===== src/rtl/fetch_pc_unit_pkg.sv =====
// Shared types and default sizes for the fetch/PC stage.
package fetch_pc_unit_pkg;

  typedef enum logic [1:0] {
    IDLE   = 2'd0,
    RUN    = 2'd1,
    HALTED = 2'd2
  } fetch_state_t;

  localparam int DEF_PCW  = 10;
  localparam int DEF_LUTD = 16;
  localparam int DEF_CNTW = 16;

endpackage


===== src/rtl/fetch_pc_unit_branch_lut.sv =====
// Branch-target LUT: LUTD x PCW registers, async clear, one sync write port,
// one combinational read port. Indices at or above LUTD read as zero.
module branch_lut
  import fetch_pc_unit_pkg::*;
#(
  parameter int PCW  = DEF_PCW,
  parameter int LUTD = DEF_LUTD,
  parameter int IW   = $clog2(LUTD)
) (
  input  logic           Clk,
  input  logic           Reset,
  input  logic           i_we,
  input  logic [IW-1:0]  i_waddr,
  input  logic [PCW-1:0] i_wdata,
  input  logic [IW-1:0]  i_raddr,
  output logic [PCW-1:0] o_rdata
);

  logic [PCW-1:0] r_mem [LUTD];

  always_ff @(posedge Clk or negedge Reset) begin
    if (!Reset) begin
      for (int i = 0; i < LUTD; i++) r_mem[i] <= '0;
    end else if (i_we && (32'(i_waddr) < LUTD)) begin
      r_mem[i_waddr] <= i_wdata;
    end
  end

  // Read is pre-edge, so a same-edge write is only seen from the next cycle.
  assign o_rdata = (32'(i_raddr) < LUTD) ? r_mem[i_raddr] : '0;

endmodule


===== src/rtl/fetch_pc_unit.sv =====
// Program counter, fetch FSM and run-cycle accounting upstream of the ALU.
// Build option: define PC_REL_BRANCH_EN for PC-relative (signed offset) branches.
module fetch_pc_unit
  import fetch_pc_unit_pkg::*;
#(
  parameter int             PCW      = DEF_PCW,
  parameter int             LUTD     = DEF_LUTD,
  parameter int             CNTW     = DEF_CNTW,
  parameter logic [PCW-1:0] START_PC = '0,
  parameter int             IW       = $clog2(LUTD)
) (
  input  logic            Clk,
  input  logic            Reset,
  input  logic            Start,
  input  logic            Halt,
  input  logic            BranchEn,
  input  logic            BranchCond,
  input  logic [IW-1:0]   TargetIdx,
  input  logic            LutWe,
  input  logic [IW-1:0]   LutWaddr,
  input  logic [PCW-1:0]  LutWdata,
  output logic [PCW-1:0]  PC,
  output logic            Busy,
  output logic            Done,
  output logic            Wrapped,
  output logic [CNTW-1:0] CycleCnt
);

  fetch_state_t    r_state;
  fetch_state_t    w_next_state;
  logic [PCW-1:0]  r_pc;
  logic [CNTW-1:0] r_cnt;
  logic            r_wrapped;
  logic [PCW-1:0]  w_lut_rdata;
  logic [PCW-1:0]  w_target;
  logic            w_taken;

  function automatic logic [CNTW-1:0] sat_inc(input logic [CNTW-1:0] v);
    return (&v) ? v : v + 1'b1;
  endfunction

  branch_lut #(
    .PCW  (PCW),
    .LUTD (LUTD),
    .IW   (IW)
  ) u_lut (
    .Clk     (Clk),
    .Reset   (Reset),
    .i_we    (LutWe),
    .i_waddr (LutWaddr),
    .i_wdata (LutWdata),
    .i_raddr (TargetIdx),
    .o_rdata (w_lut_rdata)
  );

`ifdef PC_REL_BRANCH_EN
  logic signed [PCW-1:0] w_offset;
  assign w_offset = signed'(w_lut_rdata);
  assign w_target = r_pc + $unsigned(w_offset);
`else
  assign w_target = w_lut_rdata;
`endif

  assign w_taken = BranchEn && BranchCond;

  always_ff @(posedge Clk or negedge Reset) begin
    if (!Reset) r_state <= IDLE;
    else        r_state <= w_next_state;
  end

  always_comb begin
    w_next_state = r_state;
    case (r_state)
      IDLE:    if (Start) w_next_state = RUN;
      RUN:     if (Halt)  w_next_state = HALTED;
      HALTED:  if (!Start) w_next_state = IDLE;
      default: w_next_state = IDLE;
    endcase
  end

  // PC and counters; Wrapped only tracks sequential increments, not branches.
  always_ff @(posedge Clk or negedge Reset) begin
    if (!Reset) begin
      r_pc      <= '0;
      r_cnt     <= '0;
      r_wrapped <= 1'b0;
    end else begin
      case (r_state)
        IDLE: begin
          if (Start) begin
            r_pc      <= START_PC;
            r_cnt     <= '0;
            r_wrapped <= 1'b0;
          end
        end
        RUN: begin
          r_cnt <= sat_inc(r_cnt);
          if (!Halt) begin
            if (w_taken) begin
              r_pc <= w_target;
            end else begin
              r_pc <= r_pc + 1'b1;
              if (&r_pc) r_wrapped <= 1'b1;
            end
          end
        end
        default: ;
      endcase
    end
  end

  assign PC       = r_pc;
  assign Busy     = (r_state == RUN);
  assign Done     = (r_state == HALTED);
  assign Wrapped  = r_wrapped;
  assign CycleCnt = r_cnt;

endmodule

===== config.mk =====
export PLATFORM = ihp-sg13g2
export DESIGN_NAME = fetch_pc_unit
export DESIGN_NICKNAME = d
export VERILOG_FILES = /design/src/rtl/fetch_pc_unit_pkg.sv /design/src/rtl/fetch_pc_unit_branch_lut.sv /design/src/rtl/fetch_pc_unit.sv
export SDC_FILE = /design/constraint.sdc
export NUM_CORES = 1
export LEC_CHECK = 0
export BUFFER_PORTS_ARGS = -buffer_cell sg13g2_buf_1
export CELL_PAD_IN_SITES_DETAIL_PLACEMENT = 1
export CELL_PAD_IN_SITES_GLOBAL_PLACEMENT = 1
export CORE_MARGIN = 20
export CORE_UTILIZATION = 55
export CTS_CLUSTER_SIZE = 5
export DETAILED_ROUTE_END_ITERATION = 10
export PLACE_DENSITY = 0.88
export SKIP_CTS_REPAIR_TIMING = 1
export SLEW_MARGIN = 20
export SYNTH_ARGS = -nofsm -noshare
export SYNTH_HDL_FRONTEND = slang
export SYNTH_SLANG_ARGS = --single-unit

===== constraint.sdc =====
create_clock -name Clk -period 2.6 [get_ports Clk]
set_input_delay 0.52 -clock Clk [delete_from_list [all_inputs] [get_ports Clk]]
set_output_delay 0.52 -clock Clk [all_outputs]
set_load 0.02 [all_outputs]

===== ihp-sg13g2_excerpts/config.mk =====
# From ihp-sg13g2/config.mk (excerpt)
# The design's config.mk overrides what is set with ?=.
export DONT_USE_CELLS += \
sg13g2_lgcp_1 \
sg13g2_sighold \
sg13g2_slgcp_1 \
sg13g2_dfrbp_2
export MIN_ROUTING_LAYER    ?= Metal2
export MAX_ROUTING_LAYER    ?= Metal5

===== ihp-sg13g2_excerpts/tech.lef =====
# From ihp-sg13g2/lef/sg13g2_tech.lef (excerpt)
LAYER Metal2
  TYPE ROUTING ;
  DIRECTION VERTICAL ;
  PITCH 0.48 ;
  WIDTH 0.20 ;
END Metal2
LAYER Metal3
  TYPE ROUTING ;
  DIRECTION HORIZONTAL ;
  PITCH 0.42 ;
  WIDTH 0.20 ;
END Metal3
LAYER Metal4
  TYPE ROUTING ;
  DIRECTION VERTICAL ;
  PITCH 0.48 ;
  WIDTH 0.20 ;
END Metal4
LAYER Metal5
  TYPE ROUTING ;
  DIRECTION HORIZONTAL ;
  PITCH 0.42 ;
  WIDTH 0.20 ;
END Metal5
# From ihp-sg13g2/lef/sg13g2_stdcell.lef (excerpt)
SITE CoreSite
  CLASS CORE ;
  SIZE 0.48 BY 3.78 ;
END CoreSite

===== ihp-sg13g2_excerpts/setRC.tcl =====
# From ihp-sg13g2/setRC.tcl (excerpt)
# Resistance in kohm and capacitance in pF, per um of wire. Final timing uses extracted values instead.
set_layer_rc -layer Metal2 -resistance 2.53519E-03 -capacitance 1.69121E-04
set_layer_rc -layer Metal3 -resistance 1.54329E-03 -capacitance 1.82832E-04
set_layer_rc -layer Metal4 -resistance 6.31424E-04 -capacitance 1.66454E-04
set_layer_rc -layer Metal5 -resistance 6.84051E-04 -capacitance 8.57431E-05
set_wire_rc -signal -resistance 2.07259E-03 -capacitance 1.73072E-04
set_wire_rc -clock -resistance 2.48603E-03 -capacitance 1.44812E-04

===== ihp-sg13g2_excerpts/cells.lib =====
/* Excerpt of the cell library that the flow read, with its values unchanged. Cells: for some kinds
   of gate, the type with the most total area after synthesis of run 1. Some cells of the worst
   setup path after synthesis of run 1 are included. Some of that path's arcs have their delay
   table, in full. Of an arc's conditions, only those that set its delay on the path are kept. Other
   cells, attributes and tables are omitted. */
/* ihp-sg13g2/lib/sg13g2_stdcell_typ_1p20V_25C.lib */
library (sg13g2_stdcell_typ_1p20V_25C) {
  delay_model : table_lookup;
  capacitive_load_unit (1,pf);
  leakage_power_unit : "1pW";
  time_unit : "1ns";
  voltage_unit : "1V";
  input_threshold_pct_fall : 50;
  input_threshold_pct_rise : 50;
  nom_temperature : 25;
  nom_voltage : 1.2;
  output_threshold_pct_fall : 50;
  output_threshold_pct_rise : 50;
  slew_lower_threshold_pct_fall : 20;
  slew_lower_threshold_pct_rise : 20;
  slew_upper_threshold_pct_fall : 80;
  slew_upper_threshold_pct_rise : 80;
  operating_conditions (sg13g2_stdcell_typ_1p20V_25C) {
    process : 1;
    temperature : 25;
    voltage : 1.2;
  }
  lu_table_template (TIMING_DELAY_7x7ds1) {
    variable_1 : input_net_transition;
    variable_2 : total_output_net_capacitance;
  }
  cell (sg13g2_a221oi_1) {
    area : 14.5152;
    pin (Y) {
      direction : "output";
      function : "!((A1*A2)+(B1*B2)+C1)";
      timing () {
        related_pin : "A2";
        timing_sense : negative_unate;
        timing_type : combinational;
        when : "(A1 * B1 * !B2 * !C1)";
        cell_rise (TIMING_DELAY_7x7ds1) {
          index_1 ("0.0186, 0.0966, 0.174, 0.3294, 0.6408, 1.263, 2.5074");
          index_2 ("0.001, 0.0234, 0.039, 0.0648, 0.108, 0.18, 0.3");
          values ( \
            "0.118621, 0.318279, 0.455509, 0.682144, 1.06126, 1.69295, 2.74547", \
            "0.148888, 0.349803, 0.48724, 0.714417, 1.09371, 1.72585, 2.77782", \
            "0.16945, 0.373222, 0.510878, 0.738071, 1.11769, 1.74922, 2.80309", \
            "0.200227, 0.415539, 0.554807, 0.782205, 1.16219, 1.79458, 2.84683", \
            "0.241427, 0.486626, 0.633852, 0.867223, 1.24912, 1.88153, 2.93511", \
            "0.2868, 0.592015, 0.759565, 1.01333, 1.41199, 2.05194, 3.10514", \
            "0.339234, 0.742133, 0.949066, 1.24206, 1.68704, 2.36914, 3.44898" \
          );
        }
      }
    }
    pin (A1) {
      direction : "input";
      capacitance : 0.00296655;
      rise_capacitance : 0.00294125;
      fall_capacitance : 0.00299185;
    }
    pin (A2) {
      direction : "input";
      capacitance : 0.00300247;
      rise_capacitance : 0.00305076;
      fall_capacitance : 0.00295419;
    }
    pin (B1) {
      direction : "input";
      capacitance : 0.00292453;
      rise_capacitance : 0.00291621;
      fall_capacitance : 0.00293285;
    }
    pin (B2) {
      direction : "input";
      capacitance : 0.00302059;
      rise_capacitance : 0.00308525;
      fall_capacitance : 0.00295594;
    }
    pin (C1) {
      direction : "input";
      capacitance : 0.0028559;
      rise_capacitance : 0.00293337;
      fall_capacitance : 0.00277843;
    }
  }
  cell (sg13g2_buf_1) {
    area : 7.2576;
    cell_leakage_power : 110.317;
    pin (X) {
      direction : "output";
      function : "A";
    }
    pin (A) {
      direction : "input";
      capacitance : 0.00226339;
      rise_capacitance : 0.00229273;
      fall_capacitance : 0.00223405;
    }
  }
  cell (sg13g2_dfrbpq_1) {
    area : 48.9888;
    cell_leakage_power : 510.516;
    pin (Q) {
      direction : "output";
      function : "IQ";
    }
    pin (CLK) {
      direction : "input";
      capacitance : 0.00276968;
      rise_capacitance : 0.00296935;
      fall_capacitance : 0.00253673;
    }
    pin (D) {
      direction : "input";
      capacitance : 0.00141962;
      rise_capacitance : 0.00140953;
      fall_capacitance : 0.00142972;
    }
    pin (RESET_B) {
      direction : "input";
      capacitance : 0.00508666;
      rise_capacitance : 0.00509659;
      fall_capacitance : 0.00507838;
    }
    ff (IQ,IQN) {
      clear : "RESET_B'";
      clocked_on : "CLK";
      next_state : "D";
    }
  }
  cell (sg13g2_mux2_1) {
    area : 18.144;
    cell_leakage_power : 246.339;
    pin (X) {
      direction : "output";
      function : "(!S*A0)+(S*A1)";
    }
    pin (A0) {
      direction : "input";
      capacitance : 0.00278055;
      rise_capacitance : 0.00282301;
      fall_capacitance : 0.00273808;
    }
    pin (A1) {
      direction : "input";
      capacitance : 0.00288461;
      rise_capacitance : 0.0029269;
      fall_capacitance : 0.00284232;
    }
    pin (S) {
      direction : "input";
      capacitance : 0.00505031;
      rise_capacitance : 0.00509659;
      fall_capacitance : 0.00500403;
    }
  }
  cell (sg13g2_mux4_1) {
    area : 38.1024;
    pin (X) {
      direction : "output";
      function : "(A0*(!S0*!S1))+(A1*(S0*!S1))+(A2*(!S0*S1))+(A3*(S0*S1))";
      timing () {
        related_pin : "S0";
        timing_sense : negative_unate;
        timing_type : combinational;
        when : "(A2 * !A3 * S1)";
        cell_fall (TIMING_DELAY_7x7ds1) {
          index_1 ("0.0186, 0.0966, 0.174, 0.3294, 0.6408, 1.263, 2.5074");
          index_2 ("0.001, 0.0234, 0.039, 0.0648, 0.108, 0.18, 0.3");
          values ( \
            "0.194835, 0.275779, 0.316005, 0.376246, 0.473544, 0.633285, 0.898353", \
            "0.234428, 0.315231, 0.355565, 0.416041, 0.513167, 0.672991, 0.938279", \
            "0.259685, 0.3404, 0.380296, 0.440952, 0.538142, 0.697789, 0.963171", \
            "0.296848, 0.377372, 0.417106, 0.477745, 0.574825, 0.734406, 0.999884", \
            "0.352369, 0.433161, 0.472763, 0.533236, 0.630368, 0.789764, 1.05485", \
            "0.432988, 0.514317, 0.554269, 0.61458, 0.711835, 0.871289, 1.13639", \
            "0.545097, 0.628162, 0.66899, 0.729649, 0.827378, 0.987331, 1.25271" \
          );
        }
      }
    }
    pin (A0) {
      direction : "input";
      capacitance : 0.0027824;
      rise_capacitance : 0.00282588;
      fall_capacitance : 0.00273892;
    }
    pin (A1) {
      direction : "input";
      capacitance : 0.00275974;
      rise_capacitance : 0.00280055;
      fall_capacitance : 0.00271894;
    }
    pin (A2) {
      direction : "input";
      capacitance : 0.00278105;
      rise_capacitance : 0.0028228;
      fall_capacitance : 0.0027393;
    }
    pin (A3) {
      direction : "input";
      capacitance : 0.00284281;
      rise_capacitance : 0.00288339;
      fall_capacitance : 0.00280222;
    }
    pin (S0) {
      direction : "input";
      capacitance : 0.00824878;
      rise_capacitance : 0.00983066;
      fall_capacitance : 0.0066669;
    }
    pin (S1) {
      direction : "input";
      capacitance : 0.00501805;
      rise_capacitance : 0.0050733;
      fall_capacitance : 0.0049628;
    }
  }
  cell (sg13g2_nor2_1) {
    area : 7.2576;
    cell_leakage_power : 82.9235;
    pin (Y) {
      direction : "output";
      function : "!(A+B)";
    }
    pin (A) {
      direction : "input";
      capacitance : 0.00304068;
      rise_capacitance : 0.00301218;
      fall_capacitance : 0.00306918;
    }
    pin (B) {
      direction : "input";
      capacitance : 0.00291906;
      rise_capacitance : 0.00299277;
      fall_capacitance : 0.00284534;
    }
  }
  cell (sg13g2_o21ai_1) {
    area : 9.072;
    cell_leakage_power : 126.64;
    pin (Y) {
      direction : "output";
      function : "!((A1+A2)*B1)";
    }
    pin (A1) {
      direction : "input";
      capacitance : 0.00337155;
      rise_capacitance : 0.00346418;
      fall_capacitance : 0.00327892;
    }
    pin (A2) {
      direction : "input";
      capacitance : 0.0033406;
      rise_capacitance : 0.00352754;
      fall_capacitance : 0.00315366;
    }
    pin (B1) {
      direction : "input";
      capacitance : 0.00320963;
      rise_capacitance : 0.00329962;
      fall_capacitance : 0.00311964;
    }
  }
}

---- Cells and area after synthesis of run 1, for the excerpt's cell types ----
cells by type
  cell type                      number  area of all instances (µm²)
  dfrbpq_1                       189     9258.9
  mux2_1                         182     3302.2
  mux4_1                         40      1524.1
  buf_1                          55      399.2
  nor2_1                         29      210.5
  o21ai_1                        19      172.4
  a221oi_1                       3       43.5
  types not in the excerpt (25)  165     1681.7
  all cells                      682     16592.5

---- Worst setup path after synthesis of run 1, arc by arc ----
OpenSTA, ideal clock, no wires.
launch
  path type ............................... input to register
  arrival at the input port ............... 0.5200 ns
arc by arc
  cell type  timing arc  transitions  slew at the input (ns)  load (pF)  cell delay (ns)
  buf_2      A->X        rise->rise   0.0000                  0.0568     0.1310
  buf_2      A->X        rise->rise   0.1242                  0.0983     0.2459
  mux4_1     S0->X       rise->fall   0.2084                  0.0028     0.2744
  mux4_1     A3->X       fall->fall   0.0406                  0.0030     0.1873
  a221oi_1   A2->Y       fall->rise   0.0385                  0.0029     0.1435
  inv_1      A->Y        rise->fall   0.1094                  0.0014     0.0430
at the end point
  data arrival time ....................... 1.5452 ns
  required time ........................... 2.4793 ns
  slack ................................... 0.9342 ns

==> results of run 1 <==
## tightest hold or removal path: cells and delay by family (launching register included)
kind | cells | cell delay (ps)
DFF | 1 | 180
and+or+nand+nor | 2 | 90
## registers in the layout (all words and copies together) (netlist names)
register     count
u_lut.r_mem    160
CycleCnt        16
Wrapped          1
PC              10
r_state          2
## synth_stat cells
| master | n |
|---|---|
| nor4_2 | 1 |
| buf_2 | 7 |
| nand3_1 | 13 |
| nor2b_1 | 6 |
| a221oi_1 | 3 |
| inv_1 | 13 |
| nand2b_1 | 10 |
| xnor2_1 | 5 |
| nor3_1 | 13 |
| and4_1 | 3 |
| buf_1 | 55 |
| or2_1 | 1 |
| mux2_2 | 1 |
| a21oi_1 | 12 |
| nand4_1 | 8 |
| mux2_1 | 182 |
| buf_8 | 3 |
| and2_1 | 9 |
| or4_1 | 1 |
| nand3b_1 | 5 |
| o21ai_1 | 19 |
| a21oi_2 | 1 |
| xor2_1 | 5 |
| nor2_1 | 29 |
| dfrbpq_1 | 189 |
| a22oi_1 | 6 |
| and3_1 | 3 |
| nand2_1 | 21 |
| a21o_1 | 11 |
| mux4_1 | 40 |
| nor4_1 | 3 |
| buf_4 | 4 |
## layout by cell type, fill, tap and decap left out
cell / instances
a21o_1: 11
a21oi_1: 12
a21oi_2: 1
a221oi_1: 3
a22oi_1: 6
and2_1: 9
and3_1: 3
and4_1: 3
buf_1: 141
buf_16: 16
buf_2: 11
buf_4: 1
buf_8: 33
dfrbpq_1: 189
inv_1: 16
mux2_1: 182
mux2_2: 1
mux4_1: 40
nand2_1: 21
nand2b_1: 10
nand3_1: 13
nand3b_1: 5
nand4_1: 8
nor2_1: 29
nor2b_1: 6
nor3_1: 13
nor4_1: 3
nor4_2: 1
o21ai_1: 19
or2_1: 1
or4_1: 1
xnor2_1: 5
xor2_1: 5
## area by class of cell
cell class                 count  area, µm²  area share
inverter                      13      70.76    0.003792
multi-input combinational    411       6672      0.3575
timing repair buffer         153       1138     0.06097
clock buffer                  49       1504     0.08061
sequential                   189       9259      0.4962
clock inverter                 3      16.33   0.0008751
## stage by stage
step	total power, mW	instance area, µm²	util
floorplan	5.850	16590	-
CTS	9.020	18660	0.6331
finish	9.021	18660	0.6331
detailed placement	6.240	17140	0.5815
global route	9.289	18660	0.6331
global placement	6.140	17140	0.5815
## routing by layer
metal   GRT usage  share of wire
Metal2     0.2757           0.54
Metal3     0.1536           0.42
Metal4   0.001469          0.037
Metal5          0        0.00031
## kinds of logic (layout without fill, tap and decap cells)
| kind of cell | after synthesis | in the layout | share of synthesized area |
|---|---|---|---|
| flip-flops | 189 | 189 | 0.5580 |
| AND/OR/NAND/NOR | 126 | 126 | 0.06845 |
| multiplexers | 223 | 223 | 0.2921 |
| buffers and inverters | 82 | 218 | 0.03991 |
| AO/OA/AOI/OAI | 52 | 52 | 0.03279 |
| XOR/XNOR | 10 | 10 | 0.008748 |
## power by group
group	internal [mW]	switching, mW	total [mW]
Combinational	0.614	0.568	1.18
Sequential	4.78	0.310	5.09
Clock	1.83	0.916	2.75
## how the worst min path moves through the flow
stage	start	end	slack, ps	cells past startpoint
floorplan	u_lut.r_mem[103]	u_lut.r_mem[103]	300	1
global placement	Wrapped	Wrapped	290	2
detailed placement	Wrapped	Wrapped	300	2
CTS	Wrapped	Wrapped	310	2
global route	u_lut.r_mem[77]	u_lut.r_mem[77]	330	1
finish	Wrapped	Wrapped	310	2
==> flow_summary.toml, run 1 <==
[timing]
maxSlewViolCount = 0
finalSetupViolations = 0
fin_ws_ps = 977.3
final.period_utilization = 0.6241
setup-tns-final_ps = 0
hold_viol = 0
worst_pin_slew_ps = 652.6
drv_fanout = 1
skew_ps = 14.45
max_slew_margin = 0.7397
rsz0062_at_grt = "false"
fmax_mhz = 616.3
hold-worst-slack_ps = 309.8
fin_crit_ps = 1623

[setup_path]
crit_family = "simple AND/OR/NAND/NOR gates"
endpoint = "u_lut.r_mem[0]"
startpoint = "LutWaddr[2]"
worstSetupPathType = "primary input to flip-flop"
crit_buf_inv = 2
path_cells = "buf_1 -> nand2_1 -> nor2_1 -> buf_2 -> mux2_1"
cp-end-kind = "flip-flop"
path_depth = 5
slowest_delay_ps = 560
worst_r2r_endpoint = "CycleCnt[15]"
worstPathMaxFanout = 7
critPathLaunchType = "primary input"
rrSetupSlack_ps = 1130
cp_slowest_cell = "nor2_1"
cp_data_required_time_ps = 2860
worstRegToRegCells = 6
crit_arrival_ps = 1880
r2r-start = "CycleCnt[0]"

[clock_tree]
cts.clk_slew.worst_paths_ps = 30
tritoncts = "built"
cts-root-buf = "buf_8"
clock_sinks = 189
cts_buffers = 49
htreeDepth = 5
clock_latency_ps = 380
max-clock-path-buffers = 3

[route]
ant_nets = 0
metal2_length_mm = 18.80
wl_metal4_mm = 1.280
vias_per_cell = 7.594
wirelength_mm = 34.92
wl_metal3_mm = 14.83
dr.first_iter.drc_count = 391
wl_per_cell_um = 42.69
drc = 0
drt-pass1-iter-count = 4
via_count = 6212

[die]
rows = 45
fp.dieH_um = 213.7
tap_cells = 0
die_width_um = 213.7
start_util = 0.5629
core_mm2 = 0.02947
die-area_mm2 = 0.04566
top_level_ports = 54

[placed_design]
portBuffers = 53
globalplace.congestion = 0.4936
dpl.hpwl_mm = 23.85
dp_cells = 766
preCtsSetupSlack_ps = 666.6

[power]
power.density_mw_per_mm2 = 483.5
ir_drop_v = 0.004031
leakagePower_nw = 734.7

[logic_synthesis]
yosysTopAreaCellShare = 0.5580
postSynthCellCount = 682
synth_cell_types = 32
syn-num-nets = 707
syn-mean-instance-area_um2 = 24.33
ys_ff_latch = 189
syn_area_mm2 = 0.01659
yosysSeqAreaShare = 0.5580
yosys.area.top_type = "dfrbpq_1"
yosys_warnings = 1
synthTopCellsByArea = "dfrbpq_1, mux2_1, mux4_1"

[cells_and_area]
num-fill-cells = 1600
nets = 842
area_growth_pct = 12.45
finalNonFillerCells = 818
antennaDiodeCount = 0
drive_gt1_frac = 0.07824

[global_routing]
grt_first_pass_wirelength_mm = 53.50
grt-ovfl-total = 0
gr-usage-all-layers = 0.1042
antenna_found_initial = 0
grt_max_degree = 17
first_global_vias = 6593

[hold_path]
min_path_type = "flip-flop to flip-flop"

[outcome]
status = "finished, violations left"
violations = "fanout limit"

[job]
drv_cap = 0
No activity file was read; power rests on OpenSTA's default activity.
==> run 2: changes to the inputs <==
- CORE_UTILIZATION: 55 -> 47
- PLACE_DENSITY: 0.88 -> 0.8
- clock period: 2.6 -> 1.4 ns (I/O delays scaled with it)
==> flow_summary.toml, run 2 (synthesis results as in run 1) <==
[global_routing]
grt_first_pass_wirelength_mm = 53.18
grt_max_degree = 17
first_global_vias = 6636
gr-usage-all-layers = 0.09161
grt-ovfl-total = 0
antenna_found_initial = 0

[cells_and_area]
area_growth_pct = 16.11
antennaDiodeCount = 0
largest_register_ffs = 160
num-fill-cells = 1910
drive_gt1_frac = 0.1297
layout_common_cells = "dfrbpq_1, mux2_1, buf_1, buf_8, mux4_1"
nets = 872
finalNonFillerCells = 848
final_common_cell = "dfrbpq_1"
largest_register = "u_lut.r_mem"

[setup_path]
cp_data_required_time_ps = 1650
path_cells = "nand4_1 -> nor4_2 -> buf_1 -> buf_1 -> a21oi_1 -> nor3_1 -> a21oi_1"
crit_arrival_ps = 1580
cp_slowest_cell = "nor4_2"
rrSetupSlack_ps = 70
critPathLaunchType = "flip-flop"
cp-end-kind = "flip-flop"
worstSetupPathType = "flip-flop to flip-flop"
worstPathMaxFanout = 6
slowest_delay_ps = 210

[placed_design]
globalplace.congestion = 0.4816
portBuffers = 53
dp_cells = 794
dpl.hpwl_mm = 24.70

[route]
wl_per_cell_um = 41.51
wl_metal4_um = 662
routed.top_layer = "Metal4"
dr.first_iter.drc_count = 334
wl_metal3_mm = 15.28
vias_per_cell = 7.236
drt-pass1-iter-count = 4
metal2_length_mm = 19.26
wirelength_mm = 35.20
via_count = 6136
drc = 0
ant_nets = 0

[power]
power_mw = 16.81
power.density_mw_per_mm2 = 872.4
power.switching_mw = 3.283
leakagePower_nw = 1005
swShare = 0.1954
combPwrFrac = 0.137
ir_drop_v = 0.007317
power_frac_seq = 0.561
clkPwrFrac = 0.303
power.internal_mw = 13.52

[timing]
worst_pin_slew_ps = 467.9
hold_viol = 0
drv_fanout = 1
skew_ps = 8.027
finalSetupViolations = 0
hold-worst-slack_ps = 122.8
fmax_mhz = 752.2
fin_crit_ps = 1329
max_slew_margin = 0.8134
maxSlewViolCount = 0
final.period_utilization = 0.9496

[outcome]
status = "finished, violations left"
violations = "fanout limit"

[die]
fp.dieH_um = 227.9
tap_cells = 0
core_mm2 = 0.03405
die-area_mm2 = 0.05193
top_level_ports = 54
die_width_um = 227.9
start_util = 0.4873
rows = 48

[hold_path]
min_path_type = "primary input to flip-flop"

[clock_tree]
clock_latency_ps = 380
cts_buffers = 49
clock_sinks = 189
htreeDepth = 5
cts.clk_slew.worst_paths_ps = 30
tritoncts = "built"
max-clock-path-buffers = 3
cts-root-buf = "buf_8"

[job]
drv_cap = 0
-- run 2: routing by layer --
metal	global-route usage	vias to the layer above
Metal3	0.1409	106
Metal2	0.2349	3034
Metal5	0	-
Metal4	0.001018	0
Metal1	-	2996
-- run 2: worst paths after layout --
| check | startpoint | to | depth (start not counted) |
|---|---|---|---|
| hold reg to reg | u_lut.r_mem[9] | u_lut.r_mem[9] | 1 |
| setup reg to reg | CycleCnt[3] | CycleCnt[10] | 7 |
| hold / removal | Start | r_state[1] | 3 |
| min in group asynchronous | Reset | u_lut.r_mem[156] | 2 |
| max in group asynchronous | Reset | u_lut.r_mem[2] | 3 |
| setup / recovery | CycleCnt[3] | CycleCnt[10] | 7 |
-- run 2: layout make-up --
| cell class | count | area (µm²) | area share |
|---|---|---|---|
| inverter | 13 | 70.76 | 0.003673 |
| timing repair buffer | 183 | 1738 | 0.09022 |
| clock buffer | 49 | 1504 | 0.07808 |
| multi-input combinational | 411 | 6677 | 0.3466 |
| sequential | 189 | 9259 | 0.4806 |
| clock inverter | 3 | 16.33 | 0.0008476 |
-- run 2: per-stage QoR --
stage                     worst slack (ps)    util  TNS (ps)  cell area [µm²]
after floorplan                      20.57       -         0            16600
after global routing                -9.908  0.5658    -19.42            19270
after detailed placement            -11.56  0.5199    -11.56            17700
after CTS                           -115.9  0.5646    -115.9            19230
final                                70.59  0.5658         0            19270
after global placement               34.97  0.5199         0            17700
-- run 2: power by group through the flow --
stage | registers [mW] | logic [mW] | clock network [mW]
global route | 9.51 | 2.49 | 5.34
finish | 9.42 | 2.30 | 5.09
global placement | 9.37 | 2.13 | 0
CTS | 9.42 | 2.27 | 5.10
detailed placement | 9.45 | 2.21 | 0
floorplan | 9.32 | 1.55 | 0
-- run 2: critical path, delay by kind of cell, from the launching register on --
family          cells  cell delay [ps]
flops               1              190
buf+inv             2              340
compound gates      2              160
simple gates        3              520
